--- config.mk ---
export PLATFORM = ihp-sg13g2
export DESIGN_NAME = mem_port_arbiter
export DESIGN_NICKNAME = d
export VERILOG_FILES = /design/src/rtl/mem_ctrl_pkg.sv /design/src/rtl/rr_arbiter2.sv /design/src/rtl/mem_port_arbiter.sv
export SDC_FILE = /design/constraint.sdc
export NUM_CORES = 1
export LEC_CHECK = 0
export BUFFER_PORTS_ARGS = -buffer_cell sg13g2_buf_4
export CAP_MARGIN = 20
export CORE_MARGIN = 20
export CORE_UTILIZATION = 45
export CTS_CLUSTER_SIZE = 8
export DETAILED_ROUTE_END_ITERATION = 7
export PLACE_DENSITY = 0.76
export SYNTH_ARGS = -nofsm -noshare
export SYNTH_HDL_FRONTEND = slang
export SYNTH_SLANG_ARGS = --single-unit
--- constraint.sdc ---
create_clock -name i_clk -period 1.1 [get_ports i_clk]
set_input_delay 0.165 -clock i_clk [delete_from_list [all_inputs] [get_ports i_clk]]
set_output_delay 0.165 -clock i_clk [all_outputs]
set_load 0.05 [all_outputs]
--- src/rtl/mem_ctrl_pkg.sv ---
// Shared types and constants for the register-file port controller and its arbiter.
package mem_ctrl_pkg;

    localparam int MEM_ADDR_W = 4;
    localparam int MEM_DATA_W = 4;
    localparam int MEM_DEPTH  = 2 ** MEM_ADDR_W;

    typedef enum logic [2:0] {
        IDLE    = 3'd0,
        SETUP   = 3'd1,
        STROBE  = 3'd2,
        RELEASE = 3'd3,
        DONE    = 3'd4
    } state_e;

    typedef struct packed {
        logic                  we;
        logic [MEM_ADDR_W-1:0] addr;
        logic [MEM_DATA_W-1:0] wdata;
    } mem_req_t;

    // One-hot pick between two requesters; ptr names the client favoured on a conflict.
    function automatic logic [1:0] rr_pick(input logic [1:0] req, input logic ptr);
        logic [1:0] gnt;
        gnt = 2'b00;
        if (req == 2'b11) begin
            gnt = ptr ? 2'b10 : 2'b01;
        end else begin
            gnt = req;
        end
        return gnt;
    endfunction

endpackage

--- src/rtl/rr_arbiter2.sv ---
// Two-way round-robin arbiter: combinational one-hot grant, pointer advances on update.
module rr_arbiter2
    import mem_ctrl_pkg::*;
(
    input  logic       i_clk,
    input  logic       i_rst_n,
    input  logic [1:0] i_req,
    input  logic       i_update,
    output logic [1:0] o_gnt
);

    logic r_ptr;

    // Pointer moves to the client that was not just served.
    always_ff @(posedge i_clk) begin
        if (!i_rst_n) begin
            r_ptr <= 1'b0;
        end else if (i_update) begin
            r_ptr <= o_gnt[0];
        end else begin
            r_ptr <= r_ptr;
        end
    end

    // Candidate grant, only acted upon when the caller pulses i_update.
    always_comb begin
        o_gnt = rr_pick(i_req, r_ptr);
    end

endmodule

--- src/rtl/mem_port_arbiter.sv ---
// Sequencer for an edge-written register file: glitch-safe write strobe, registered
// read data, two-client round-robin arbitration and a whole-array clear sweep.
module mem_port_arbiter
    import mem_ctrl_pkg::*;
#(
    parameter int                ADDR_W    = MEM_ADDR_W,
    parameter int                DATA_W    = MEM_DATA_W,
    parameter logic [DATA_W-1:0] CLR_VALUE = {DATA_W{1'b0}}
)(
    input  logic              i_clk,
    input  logic              i_rst_n,
    input  logic              i_req0,
    input  logic              i_req1,
    input  logic              i_we0,
    input  logic              i_we1,
    input  logic [ADDR_W-1:0] i_addr0,
    input  logic [ADDR_W-1:0] i_addr1,
    input  logic [DATA_W-1:0] i_wdata0,
    input  logic [DATA_W-1:0] i_wdata1,
    output logic              o_gnt0,
    output logic              o_gnt1,
    output logic              o_ack0,
    output logic              o_ack1,
    output logic [DATA_W-1:0] o_rdata,
    input  logic              i_clr_req,
    output logic              o_clr_done,
    output logic              o_busy,
    output logic [ADDR_W-1:0] o_mem_address,
    output logic [DATA_W-1:0] o_mem_data_in,
    output logic              o_mem_write_enable,
    input  logic [DATA_W-1:0] i_mem_data_out
);

    localparam logic [ADDR_W-1:0] ADDR_ONE = {{(ADDR_W-1){1'b0}}, 1'b1};

    state_e            r_state, w_state_nxt;
    logic              r_is_clr, r_is_wr, r_owner;
    logic [ADDR_W-1:0] r_cnt;
    logic [1:0]        w_arb_gnt;
    logic              w_accept, w_start_clr, w_to_done;
    mem_req_t          w_sel_req;

    logic              r_gnt0, r_gnt1, r_ack0, r_ack1, r_clr_done, r_busy, r_mem_we;
    logic [ADDR_W-1:0] r_mem_addr, w_mem_addr_nxt;
    logic [DATA_W-1:0] r_mem_data, w_mem_data_nxt, r_rdata, w_rdata_nxt;

    assign w_start_clr = (r_state == IDLE) && i_clr_req;
    assign w_accept    = (r_state == IDLE) && !i_clr_req && (|w_arb_gnt);
    assign w_to_done   = (w_state_nxt == DONE) && (r_state != DONE);

    rr_arbiter2 u_arb (
        .i_clk   (i_clk),
        .i_rst_n (i_rst_n),
        .i_req   ({i_req1, i_req0}),
        .i_update(w_accept),
        .o_gnt   (w_arb_gnt)
    );

    // Request fields of whichever client the arbiter currently favours.
    always_comb begin
        if (w_arb_gnt[1]) begin
            w_sel_req = '{we: i_we1, addr: i_addr1, wdata: i_wdata1};
        end else begin
            w_sel_req = '{we: i_we0, addr: i_addr0, wdata: i_wdata0};
        end
    end

    // State register.
    always_ff @(posedge i_clk) begin
        if (!i_rst_n) begin
            r_state <= IDLE;
        end else begin
            r_state <= w_state_nxt;
        end
    end

    // Next-state logic; the sweep loops SETUP->STROBE->RELEASE until the counter saturates.
    always_comb begin
        w_state_nxt = r_state;
        case (r_state)
            IDLE: begin
                if (w_start_clr || w_accept) w_state_nxt = SETUP;
                else                         w_state_nxt = IDLE;
            end
            SETUP: begin
                if (r_is_clr || r_is_wr) w_state_nxt = STROBE;
                else                     w_state_nxt = DONE;
            end
            STROBE:  w_state_nxt = RELEASE;
            RELEASE: begin
                if (r_is_clr && !(&r_cnt)) w_state_nxt = SETUP;
                else                       w_state_nxt = DONE;
            end
            DONE:    w_state_nxt = IDLE;
            default: w_state_nxt = IDLE;
        endcase
    end

    // Transaction context latched on accept; sweep counter advances after each clear write.
    always_ff @(posedge i_clk) begin
        if (!i_rst_n) begin
            r_is_clr <= 1'b0;
            r_is_wr  <= 1'b0;
            r_owner  <= 1'b0;
            r_cnt    <= {ADDR_W{1'b0}};
        end else if (w_start_clr) begin
            r_is_clr <= 1'b1;
            r_is_wr  <= 1'b0;
            r_cnt    <= {ADDR_W{1'b0}};
        end else if (w_accept) begin
            r_is_clr <= 1'b0;
            r_is_wr  <= w_sel_req.we;
            r_owner  <= w_arb_gnt[1];
        end else if (r_state == RELEASE && r_is_clr) begin
            r_cnt    <= r_cnt + ADDR_ONE;
        end else begin
            r_cnt    <= r_cnt;
        end
    end

    // Memory bus only moves on entry to SETUP, never alongside a strobe edge.
    always_comb begin
        w_mem_addr_nxt = r_mem_addr;
        w_mem_data_nxt = r_mem_data;
        if (w_state_nxt == SETUP) begin
            if (w_accept) begin
                w_mem_addr_nxt = w_sel_req.addr;
                w_mem_data_nxt = w_sel_req.wdata;
            end else if (w_start_clr) begin
                w_mem_addr_nxt = {ADDR_W{1'b0}};
                w_mem_data_nxt = CLR_VALUE;
            end else begin
                w_mem_addr_nxt = r_cnt + ADDR_ONE;
                w_mem_data_nxt = CLR_VALUE;
            end
        end else begin
            w_mem_addr_nxt = r_mem_addr;
            w_mem_data_nxt = r_mem_data;
        end
        if (r_state == SETUP && !r_is_wr && !r_is_clr) begin
            w_rdata_nxt = i_mem_data_out;
        end else begin
            w_rdata_nxt = r_rdata;
        end
    end

    // Output registers.
    always_ff @(posedge i_clk) begin
        if (!i_rst_n) begin
            r_gnt0     <= 1'b0;
            r_gnt1     <= 1'b0;
            r_ack0     <= 1'b0;
            r_ack1     <= 1'b0;
            r_clr_done <= 1'b0;
            r_busy     <= 1'b0;
            r_mem_we   <= 1'b0;
            r_mem_addr <= {ADDR_W{1'b0}};
            r_mem_data <= {DATA_W{1'b0}};
            r_rdata    <= {DATA_W{1'b0}};
        end else begin
            r_gnt0     <= w_accept && w_arb_gnt[0];
            r_gnt1     <= w_accept && w_arb_gnt[1];
            r_ack0     <= w_to_done && !r_is_clr && !r_owner;
            r_ack1     <= w_to_done && !r_is_clr && r_owner;
            r_clr_done <= w_to_done && r_is_clr;
            r_busy     <= (w_state_nxt != IDLE);
            r_mem_we   <= (w_state_nxt == STROBE);
            r_mem_addr <= w_mem_addr_nxt;
            r_mem_data <= w_mem_data_nxt;
            r_rdata    <= w_rdata_nxt;
        end
    end

    assign o_gnt0             = r_gnt0;
    assign o_gnt1             = r_gnt1;
    assign o_ack0             = r_ack0;
    assign o_ack1             = r_ack1;
    assign o_clr_done         = r_clr_done;
    assign o_busy             = r_busy;
    assign o_mem_write_enable = r_mem_we;
    assign o_mem_address      = r_mem_addr;
    assign o_mem_data_in      = r_mem_data;
    assign o_rdata            = r_rdata;

endmodule
After elaboration in Yosys (flattened, before gate mapping) --
Cells that the tools add are included.
Storage, ports and cells: register bits 30
Cells by class: $add $sub $neg 1, mux-type cells 12, equality and inequality tests 8, bitwise gates (word level) 3, reduce and logical (&&, ||, !) cells 29
Operators by type and width (number):
- $logic_and 1x1->1 | 14
- $mux 4 | 3
- $pmux 3 s4 | 1
- $eq 3x2->1 const B | 3
- $mux 9 | 1
- $eq 3x1->1 const B | 2
- $mux 3 | 2
- $logic_not 1->1 | 5
- $add 4x1->4 const B | 1
- $mux 2 | 2
- $reduce_and 2->1 | 2
- $reduce_and 4->1 | 1
- $reduce_or 2->1 | 2
- $eq 3x3->1 const B | 1
- $logic_not 3->1 | 1
- $mux 1 | 3
- $ne 3x3->1 const B | 1
- $not 1->1 | 3
- $reduce_bool 3->1 | 1
- $eq 2x2->1 const B | 1
- $logic_or 1x1->1 | 2
- $reduce_bool 2->1 | 1

Logic depth before layout (Yosys ltp) --
Gate-level depths: netlist of the first run.
depth after elaboration 11, gate-level depth with buffers 6

Cells and area by module --
Synthesis of the first run repeated with hierarchy kept, for this count alone.
Unflattened totals: cell total of the unflattened synthesis 156, area, all modules 2763.3 µm²
Modules (own cells, without submodules):
- mem_port_arbiter | area each 2638.1 µm², cells an instance 147, seq. area each 1420.7 µm², instances 1
- rr_arbiter2 | area each 125.2 µm², cells an instance 9, seq. area each 49.0 µm², instances 1

Least setup slack after synthesis of the first run --
No wires, ideal clock.
path type reg-to-reg, start register r_cnt[0], end register r_mem_data[0] (netlist: o_mem_data_in[0]), arrival 0.891 ns, stages on the path, launching flop included 6, buffers on the path 0, period minus slack after synthesis 1.014 ns, slack 0.086 ns, cells stage by stage dfrbpq_1 -> and4_1 -> inv_2 -> a221oi_1 -> a22oi_1 -> nor2_1
Between the ends: word-level cells in the longest chain between the ends 6
RTL lines:
- start, declared | line mem_port_arbiter.sv:38 | logic [ADDR_W-1:0] r_cnt;
- start signal, assigned | line mem_port_arbiter.sv:105 | r_cnt <= {ADDR_W{1'b0}};
- start signal, assigned | line mem_port_arbiter.sv:109 | r_cnt <= {ADDR_W{1'b0}};
- start signal, assigned | line mem_port_arbiter.sv:115 | r_cnt <= r_cnt + ADDR_ONE;
- $reduce_and 4->1 | line mem_port_arbiter.sv:91 | if (r_is_clr && !(&r_cnt)) w_state_nxt = SETUP;
- $logic_not 1->1 | line mem_port_arbiter.sv:91
- $logic_and 1x1->1 | line mem_port_arbiter.sv:91
- $mux 3 | line mem_port_arbiter.sv:91
- $pmux 3 s4 | line mem_port_arbiter.sv:80 | case (r_state)
- $eq 3x1->1 | line mem_port_arbiter.sv:125 | if (w_state_nxt == SETUP) begin
- end signal, assigned | line mem_port_arbiter.sv:158 | r_mem_data <= {DATA_W{1'b0}};
- end signal, assigned | line mem_port_arbiter.sv:169 | r_mem_data <= w_mem_data_nxt;
- end, declared | line mem_port_arbiter.sv:45 | logic [DATA_W-1:0] r_mem_data, w_mem_data_nxt, r_rdata, w_rdata_nxt;
No other way between the ends. A chain may end at the register's enable or synchronous reset.

Worst setup path in the final report of the first run --
start register r_state[0], end register r_mem_data[1] (netlist: o_mem_data_in[1])
Between the ends: word-level cells in the longest chain between the ends 7, elaborated cells on any way between the ends 12
RTL lines:
- start, declared | line mem_port_arbiter.sv:36 | state_e r_state, w_state_nxt;
- start signal, assigned | line mem_port_arbiter.sv:73 | r_state <= w_state_nxt;
- $logic_not 3->1 | line mem_port_arbiter.sv:47, mem_port_arbiter.sv:48, mem_port_arbiter.sv:80
- $logic_and 1x1->1 (2 in a row) | line mem_port_arbiter.sv:48 | assign w_accept = (r_state == IDLE) && !i_clr_req && (|w_arb_gnt);
- $logic_or 1x1->1 | line mem_port_arbiter.sv:82 | if (w_start_clr || w_accept) w_state_nxt = SETUP;
- $mux 1 | line mem_port_arbiter.sv:82
- $pmux 3 s4 | line mem_port_arbiter.sv:80
- $eq 3x1->1 | line mem_port_arbiter.sv:125
Several ways; a longest one is shown, not always the timed one.

==> results of run 1 <==
layout by cell type, fill, tap and decap left out, types with 4 or more instances in the layout:
cell type  netlist  routed
buf_4            1      54
tiehi            1      30
dfrbpq_1        30      27
buf_1            3      20
a21oi_1         14      14
nor2_1          13      13
nand2_1         11      11
o21ai_1         10      10
mux2_1           9       9
inv_1            5       7
nand2b_1         7       7
a22oi_1          7       7
nor3_1           6       6
nand3_1          4       4
buf_2            3       4
per-stage QoR:
step	util [%]	setup slack, ps	total power (W)	setup TNS, ps
after detailed placement	64.7	-23.7	0.00209	-44.8
after global routing	69.0	-17.1	0.00278	-30.7
after CTS	67.6	7.44	0.00267	0
after floorplan	-	85.8	0.00191	0
final	69.0	53.2	0.00267	0
after global placement	64.7	54.3	0.00208	0
what timing repair did:
item / CTS / global route
hold buffers: 0 / 0
cloned: 0 / 0
pin swaps: 2 / 8
setup endpoints to repair: 4 / 11
resized for setup: 0 / 7
setup buffers: 2 / 8
area by class of cell:
class	instances	area (um^2)	share of cell area, %
clock buffers	9	131	3.45
clock inverters	2	10.9	0.288
inverters	6	34.5	0.911
multi-input cells	104	1080	28.5
flip-flops and latches	30	1480	39.0
tie cells	30	218	5.76
repair buffers	69	835	22.1
cells by family after synthesis:
logic type / count (synthesis) / share of synthesized area (%)
xor gates and xnor gates: 5 / 2.75
DFF: 30 / 55.6
muxes: 9 / 6.18
AOI/OAI and AO/OA: 32 / 11.7
and+or+nand+nor: 58 / 19.8
buffers and inverters: 13 / 3.71
other: 1 / 0.275
worst reg2reg max path, stage by stage (launching register included):
cell      delay [ps]
dfrbpq_2         210
nor3_2           170
and3_2           210
a221oi_1          60
buf_2            130
a22oi_1          110
nor2_1            50
path summary, 6_finish.rpt:
check | from | endpoint | cells past startpoint
setup / recovery | r_state[0]$_SDFF_PN0_ | o_mem_data_in[1]$_SDFFE_PN0P_ | 6
hold / removal | i_rst_n | o_mem_address[0]$_SDFFE_PN0P_ | 3
setup reg to reg | r_state[0]$_SDFF_PN0_ | o_mem_data_in[1]$_SDFFE_PN0P_ | 6
hold reg to reg | r_owner$_SDFFE_PN0P_ | o_ack0$_SDFF_PN0_ | 1
metal layers:
| layer | vias up | GRT usage (%) |
|---|---|---|
| Metal3 | 38 | 8.56 |
| Metal5 | - | 0 |
| Metal4 | 0 | 0 |
| Metal1 | 707 | - |
| Metal2 | 590 | 16.2 |
power groups by stage:
| stage | logic (W) | registers, W | clock network, W |
|---|---|---|---|
| 2_1_floorplan | 0.000190 | 0.00172 | 0 |
| 3_3_place_gp | 0.000450 | 0.00163 | 0 |
| 3_5_place_dp | 0.000458 | 0.00164 | 0 |
| 4_1_cts | 0.000466 | 0.00162 | 0.000588 |
| 5_1_grt | 0.000525 | 0.00163 | 0.000628 |
| 6_report | 0.000485 | 0.00162 | 0.000561 |
state kept, by name, summed over array words and instances (netlist names), 3 cells and up:
register	flops
r_state	3
o_rdata	4
o_mem_data_in	4
r_cnt	4
o_mem_address	4
==> metrics.md, run 1 <==
| Metric | Value |
|---|---|
| Status | completed |
| Area post-placement | about 3500 um^2 |
| Synth Instances | 148 |
| WL Metal2 | 3290 um |
| Die Wd | 117 um |
| Crit share post-route | 95.2% |
| Max-cap violations | 0 |
| Clock power share | 21.0% |
| Yosys Warn Count | 1 |
| # diodes | 0 |
| Global-route wire length before repair | 8730 um |
| Crit path max-delay cell type | dfrbpq_2 |
| Core area | ~5500 um^2 |
| Layout Skew | just over 4 ps |
| Worst skew pair latency | 210 ps |
| Slew margin rel. | 92.9% |
| Syn avg cell area | between 15 and 20 um^2 |
| Metal4 routed WL | approximately 160 um |
| Sink Count | 30 |
| HP Class | in2reg |
| Combinational share of power | between 15 and 20% |
| Clock buffer depth | 2 |
| Row count | 19 |
| P&R area growth vs syn | 43.2% |
| Required @ worst endpoint | between 1000 and 1500 ps |
| Hold slack final | between 100 and 150 ps |
| WP data arrival | 1140 ps |
| Share of power burned in registers | 60.8% |
| CP top delay family | simple AND/OR/NAND/NOR gates |
| 1st-iter DRT viols | 80 |
| Post-synthesis sequential area ratio | 55.6% |
| Worst-path clk slew | 40 ps |
| Setup-failing EPs final | 0 |
| CP Max Fanout | 5 |
| Total track usage | 5.94% |
| Initial Utilization | about half |
| WL/cell | 22.8 um |
| Clock root buffer master | buf_4 |
| Vias | 1335 |
| Initial antenna violation count | 0 |
| Num CTS Buffers | 9 |
| Largest cells by area after synthesis | dfrbpq_1 (56%), mux2_1 (6.2%), a21oi_1 (4.8%) |
| # nets final | between 200 and 300 |
| Psw | 0.000563 W |
| DR top layer | Metal4 |
| Tap cells | 0 |
| Top-count cell post-synth | dfrbpq_1 |
| Cell Int Power | 0.00210 W |
| Synth cell count leaders | dfrbpq_1 (30), a21oi_1 (14), nor2_1 (13) |
| Max Transition Viols Final | 0 |
| Detail Placement HPWL | approximately 4500 um |
| CP Cell Sequence | nor3_2 -> and3_2 -> a221oi_1 -> buf_2 -> a22oi_1 -> nor2_1 |
| Synth Cell Area | 2640 um^2 |
| Port buffer count | 45 |
| Crit path kind | reg2reg |
| Sw frac | a little over a fifth |
| Max incr delay on CP | approximately 210 ps |
| Pwr Density | just over 700 nW/um^2 |
| Share of layout cells above drive strength 1 | 27.2% |
| Ys flop type | dfrbpq_1 |
| RePlAce Congestion | about 0.53 |
| Fill cells | 265 |
| DRC violations left | 0 |
| Leakage | 131 nW |
| Pins over their fanout limit | 0 |
| CTS HTree Levels | 3 |
| Final cell count without fillers | 250 |
| CTS tree | built |
| Synth cell types | 29 |
| Top cell type's share of synthesized area | 55.6% |
| Max Clk Rate | 0.955 GHz |
| Number of global-route vias before repair | roughly 1.3k |
| DIE AREA | 13600 um^2 |
| Yosys reg bits | 30 |
| DR pass1 iterations | 4 |
| IO Count | 46 |
| Die extent in y | 117 um |
| Metal3 routed WL | between 2000 and 2500 um |
| DRT Wirelength | between 5000 and 6000 um |
| Dpl cells | 229 |
| Min Clock Period, post-route | 1050 ps |
| Startpoint Class | flip-flop |
| Leading area contributor after synthesis | dfrbpq_1 |
| Worst slew pin tran | 177 ps |
| R2R Setup Slk | 50 ps |
| DR vias/cell | 5.34 |
| Grt total ovfl | 0 |
| Largest net degree at the start of global routing | 9 |
| Maximum VDD drop | 4.23 mV |
| Design area | 3780 um^2 |
| CP bufs+invs | 1 |
| Antenna-violating nets left | 0 |
| Critical path capture point type | flip-flop |
| Final hold viol count | 0 |
(Power assumes the default switching activity.)
==> inputs of run 2 (changes only) <==
Settings changed: ABC_AREA set to 0, SYNTH_HIERARCHICAL set to 1.
==> run 2 against run 1 <==
Sequential share of layout area is 1.2 points lower. Synthesized cell count increased by 5.4%. Critical path depth grew 1. Via count shrank 4.1%. Wire length is 7.0% lower. Critical path type unchanged. Utilization down 2.4 points. Sequential power about the same. Maximum frequency up 3.7%. First-iteration DRC count fell by 46%. Highest routed layer unchanged. Die area grew 3.0%. Worst hold slack improved by 7.4 ps.
==> metrics.md, run 2 <==
| Metric | Value |
|---|---|
| Largest cells by area after synthesis | dfrbpq_1 (53%), mux2_1 (7.9%), nand2_1 (4.2%) (was dfrbpq_1 (56%), mux2_1 (6.2%), a21oi_1 (4.8%)) |
| Row count | 20 (was 19) |
| Slew margin rel. | 92.5% (was 92.9%) |
| Synth cell types | 29 (unchanged) |
| Worst-path clk slew | 40 ps (about the same) |
| DR pass1 iterations | 4 (unchanged) |
| Most frequent cells in the layout | buf_4 (55), tiehi (30), dfrbpq_1 (25) (was buf_4 (54), tiehi (30), dfrbpq_1 (27)) |
| Max incr delay on CP | 210 ps (about the same) |
| Yosys Warn Count | 4 (was 1) |
| Port buffer count | 45 (unchanged) |
| Final hold viol count | 0 (unchanged) |
| RePlAce Congestion | 0.591 (was 0.527) |
| Post-synthesis sequential area ratio | 53.2% (was 55.6%) |
| Num CTS Buffers | 9 (unchanged) |
| 1st-iter DRT viols | 43 (was 80) |
| Sink Count | 30 (unchanged) |
| Largest net degree at the start of global routing | 9 (unchanged) |
| Antenna-violating nets left | 0 (unchanged) |
| Cell mode on critical path | buf_1 |
| Crit share post-route | 91.7% (was 95.2%) |
| DRC violations left | 0 (unchanged) |
| Synth Cell Area | 2760 um^2 (was 2640 um^2) |
| Xor and xnor fraction of the mapped netlist area | 3.15% (was 2.75%) |
| CP Max Fanout | 4 (was 5) |
| Initial Utilization | 47.0% (was 48.2%) |
| Total track usage | 5.72% (was 5.94%) |
| Syn avg cell area | 17.7 um^2 (was 17.8 um^2) |
| Vias | 1280 (was 1335) |
| Maximum VDD drop | 6.01 mV (was 4.23 mV) |
| Leakage | 142 nW (was 131 nW) |
| Yosys reg bits | 30 (unchanged) |
| Leading area contributor after synthesis | dfrbpq_1 (unchanged) |
| Multiplexer area fraction after synthesis | 7.88% (was 6.18%) |
| Core area | 5880 um^2 (was 5480 um^2) |
| Ys flop type | dfrbpq_1 (unchanged) |
| Required @ worst endpoint | 1190 ps (was 1200 ps) |
| Crit path max-delay cell type | dfrbpq_1 (was dfrbpq_2) |
| Tap cells | 0 (unchanged) |
| CP Cell Sequence | nand4_1 -> nand3_1 -> buf_1 -> buf_1 -> buf_1 -> nand3_1 -> a21oi_1 (was nor3_2 -> and3_2 -> a221oi_1 -> buf_2 -> a22oi_1 -> nor2_1) |
| Worst slew pin tran | 188 ps (was 177 ps) |
| HP Class | in2reg (unchanged) |
| Synth cell count leaders | dfrbpq_1 (30), nand2_1 (16), mux2_1 (12) (was dfrbpq_1 (30), a21oi_1 (14), nor2_1 (13)) |
| CP bufs+invs | 3 (was 1) |
| CP top delay family | simple AND/OR/NAND/NOR gates (unchanged) |
| Min Clock Period, post-route | 1010 ps (was 1050 ps) |
| DIE AREA | 14000 um^2 (was 13600 um^2) |
| Share of layout cells above drive strength 1 | 29.2% (was 27.2%) |
| P&R area growth vs syn | 41.7% (was 43.2%) |
| Worst skew pair latency | 220 ps (was 210 ps) |
| Synth Instances | 156 (was 148) |
| Critical path capture point type | flip-flop (unchanged) |
| # nets final | 284 (was 277) |
| DRT Wirelength | 5290 um (was 5690 um) |
| Max Transition Viols Final | 0 (unchanged) |
| Layout Skew | 2.91 ps (was 4.05 ps) |
| Die Wd | 118 um (was 117 um) |
| CTS HTree Levels | 3 (unchanged) |
| Detail Placement HPWL | 4270 um (was 4510 um) |
| Clock root buffer master | buf_4 (unchanged) |
| Total power draw | 0.00273 W (was 0.00267 W) |
| Max-cap violations | 0 (unchanged) |
| Clock buffer depth | 2 (unchanged) |
| # diodes | 0 (unchanged) |
| Die extent in y | 118 um (was 117 um) |
| CTS tree | built (unchanged) |
| Simple-gate share of the synthesized area | 23.4% (was 19.8%) |
| Crit path kind | reg2reg (unchanged) |
| Most common cell after layout, fill and taps aside | buf_4 (unchanged) |
| WP data arrival | 1100 ps (was 1140 ps) |
| Setup-failing EPs final | 0 (unchanged) |
| Pins over their fanout limit | 0 (unchanged) |
| Global-route wire length before repair | 8450 um (was 8730 um) |
| Number of global-route vias before repair | 1346 (was 1341) |
| Compound-gate portion of the synthesized area | 7.16% (was 11.7%) |
| Startpoint Class | flip-flop (unchanged) |
| Final setup margin | 90.8 ps (was 53.2 ps) |
| Top cell type's share of synthesized area | 53.2% (was 55.6%) |
| CTS Hold Buffers Added | 0 (unchanged) |
| DP Worst Slack | -4.72 ps (was -23.7 ps) |
| Largest family of logic cells by synthesized area | simple AND/OR/NAND/NOR gates (unchanged) |
| Top-count cell post-synth | dfrbpq_1 (unchanged) |
| IO Count | 46 (unchanged) |
| Grt total ovfl | 0 (unchanged) |
| Status | completed (unchanged) |
| WL/cell | 20.6 um (was 22.8 um) |
| Initial antenna violation count | 0 (unchanged) |
| Pwr Density | 698 nW/um^2 (was 705 nW/um^2) |
| Max Clk Rate | 0.991 GHz (was 0.955 GHz) |
| DR vias/cell | 4.98 (was 5.34) |
-- run 2: logic make-up (layout without fill, tap and decap cells) --
family / after synthesis / count (layout)
xor gates and xnor gates: 6 / 6
muxes: 12 / 12
and+or+nand+nor: 72 / 72
DFF: 30 / 30
AOI/OAI and AO/OA: 19 / 19
other: 2 / 30
buffers and inverters: 15 / 88
-- run 2: worst paths after layout --
check | startpoint | end | slack [ps] | depth (start not counted)
max | r_cnt[3]$_SDFFE_PP0P_ | o_mem_data_in[0]$_SDFFE_PN0P_ | 90 | 7
min | i_rst_n | o_busy$_SDFF_PN0_ | 130 | 3
max reg2reg | r_cnt[3]$_SDFFE_PP0P_ | o_mem_data_in[0]$_SDFFE_PN0P_ | 90 | 7
min reg2reg | r_owner$_SDFFE_PN0P_ | o_ack0$_SDFF_PN0_ | 280 | 1
-- run 2: timing repair --
action	CTS	global route
endpoints found under the setup margin	3	18
pin swaps	3	7
gates resized for setup	0	15
setup buffers	5	4
-- run 2: layout make-up --
cell class              instances  area, um^2
tie cells                      30         218
clock inverters                 2        10.9
repair buffers                 69         858
fillers                       323        1960
clock buffers                   9         131
inverters                       8        43.5
flip-flops and latches         30        1480
multi-input cells             109        1180
-- run 2: through the flow --
step	area, um^2	utilization [%]	setup TNS [ps]	instances	hold WS, ps
final	3920	66.6	0	257	125
after global placement	3660	62.3	-8.39	237	266
after floorplan	2970	-	0	184	250
after global routing	3920	66.6	-3.30	257	113
after CTS	3840	65.3	0	253	112
after detailed placement	3660	62.3	-4.72	237	274
-- run 2: metal layers --
metal	track usage (%)	wire (um)	share of wire, %	vias to the layer above
Metal1	-	-	-	728
Metal2	13.6	2640	50	537
Metal3	9.73	2550	48	15
Metal4	0	99	1.9	0
Metal5	0	0	0	-
-- run 2: worst min-delay path, stage by stage --
cell,delay [ps]
buf_4,70
nand2b_1,40
a21oi_1,30
-- run 2: report_power, final --
group          switching, W  internal [W]  total, W
combinational      0.000291      0.000249  0.000541
sequential        0.0000397       0.00160   0.00164
clock              0.000248      0.000303  0.000551
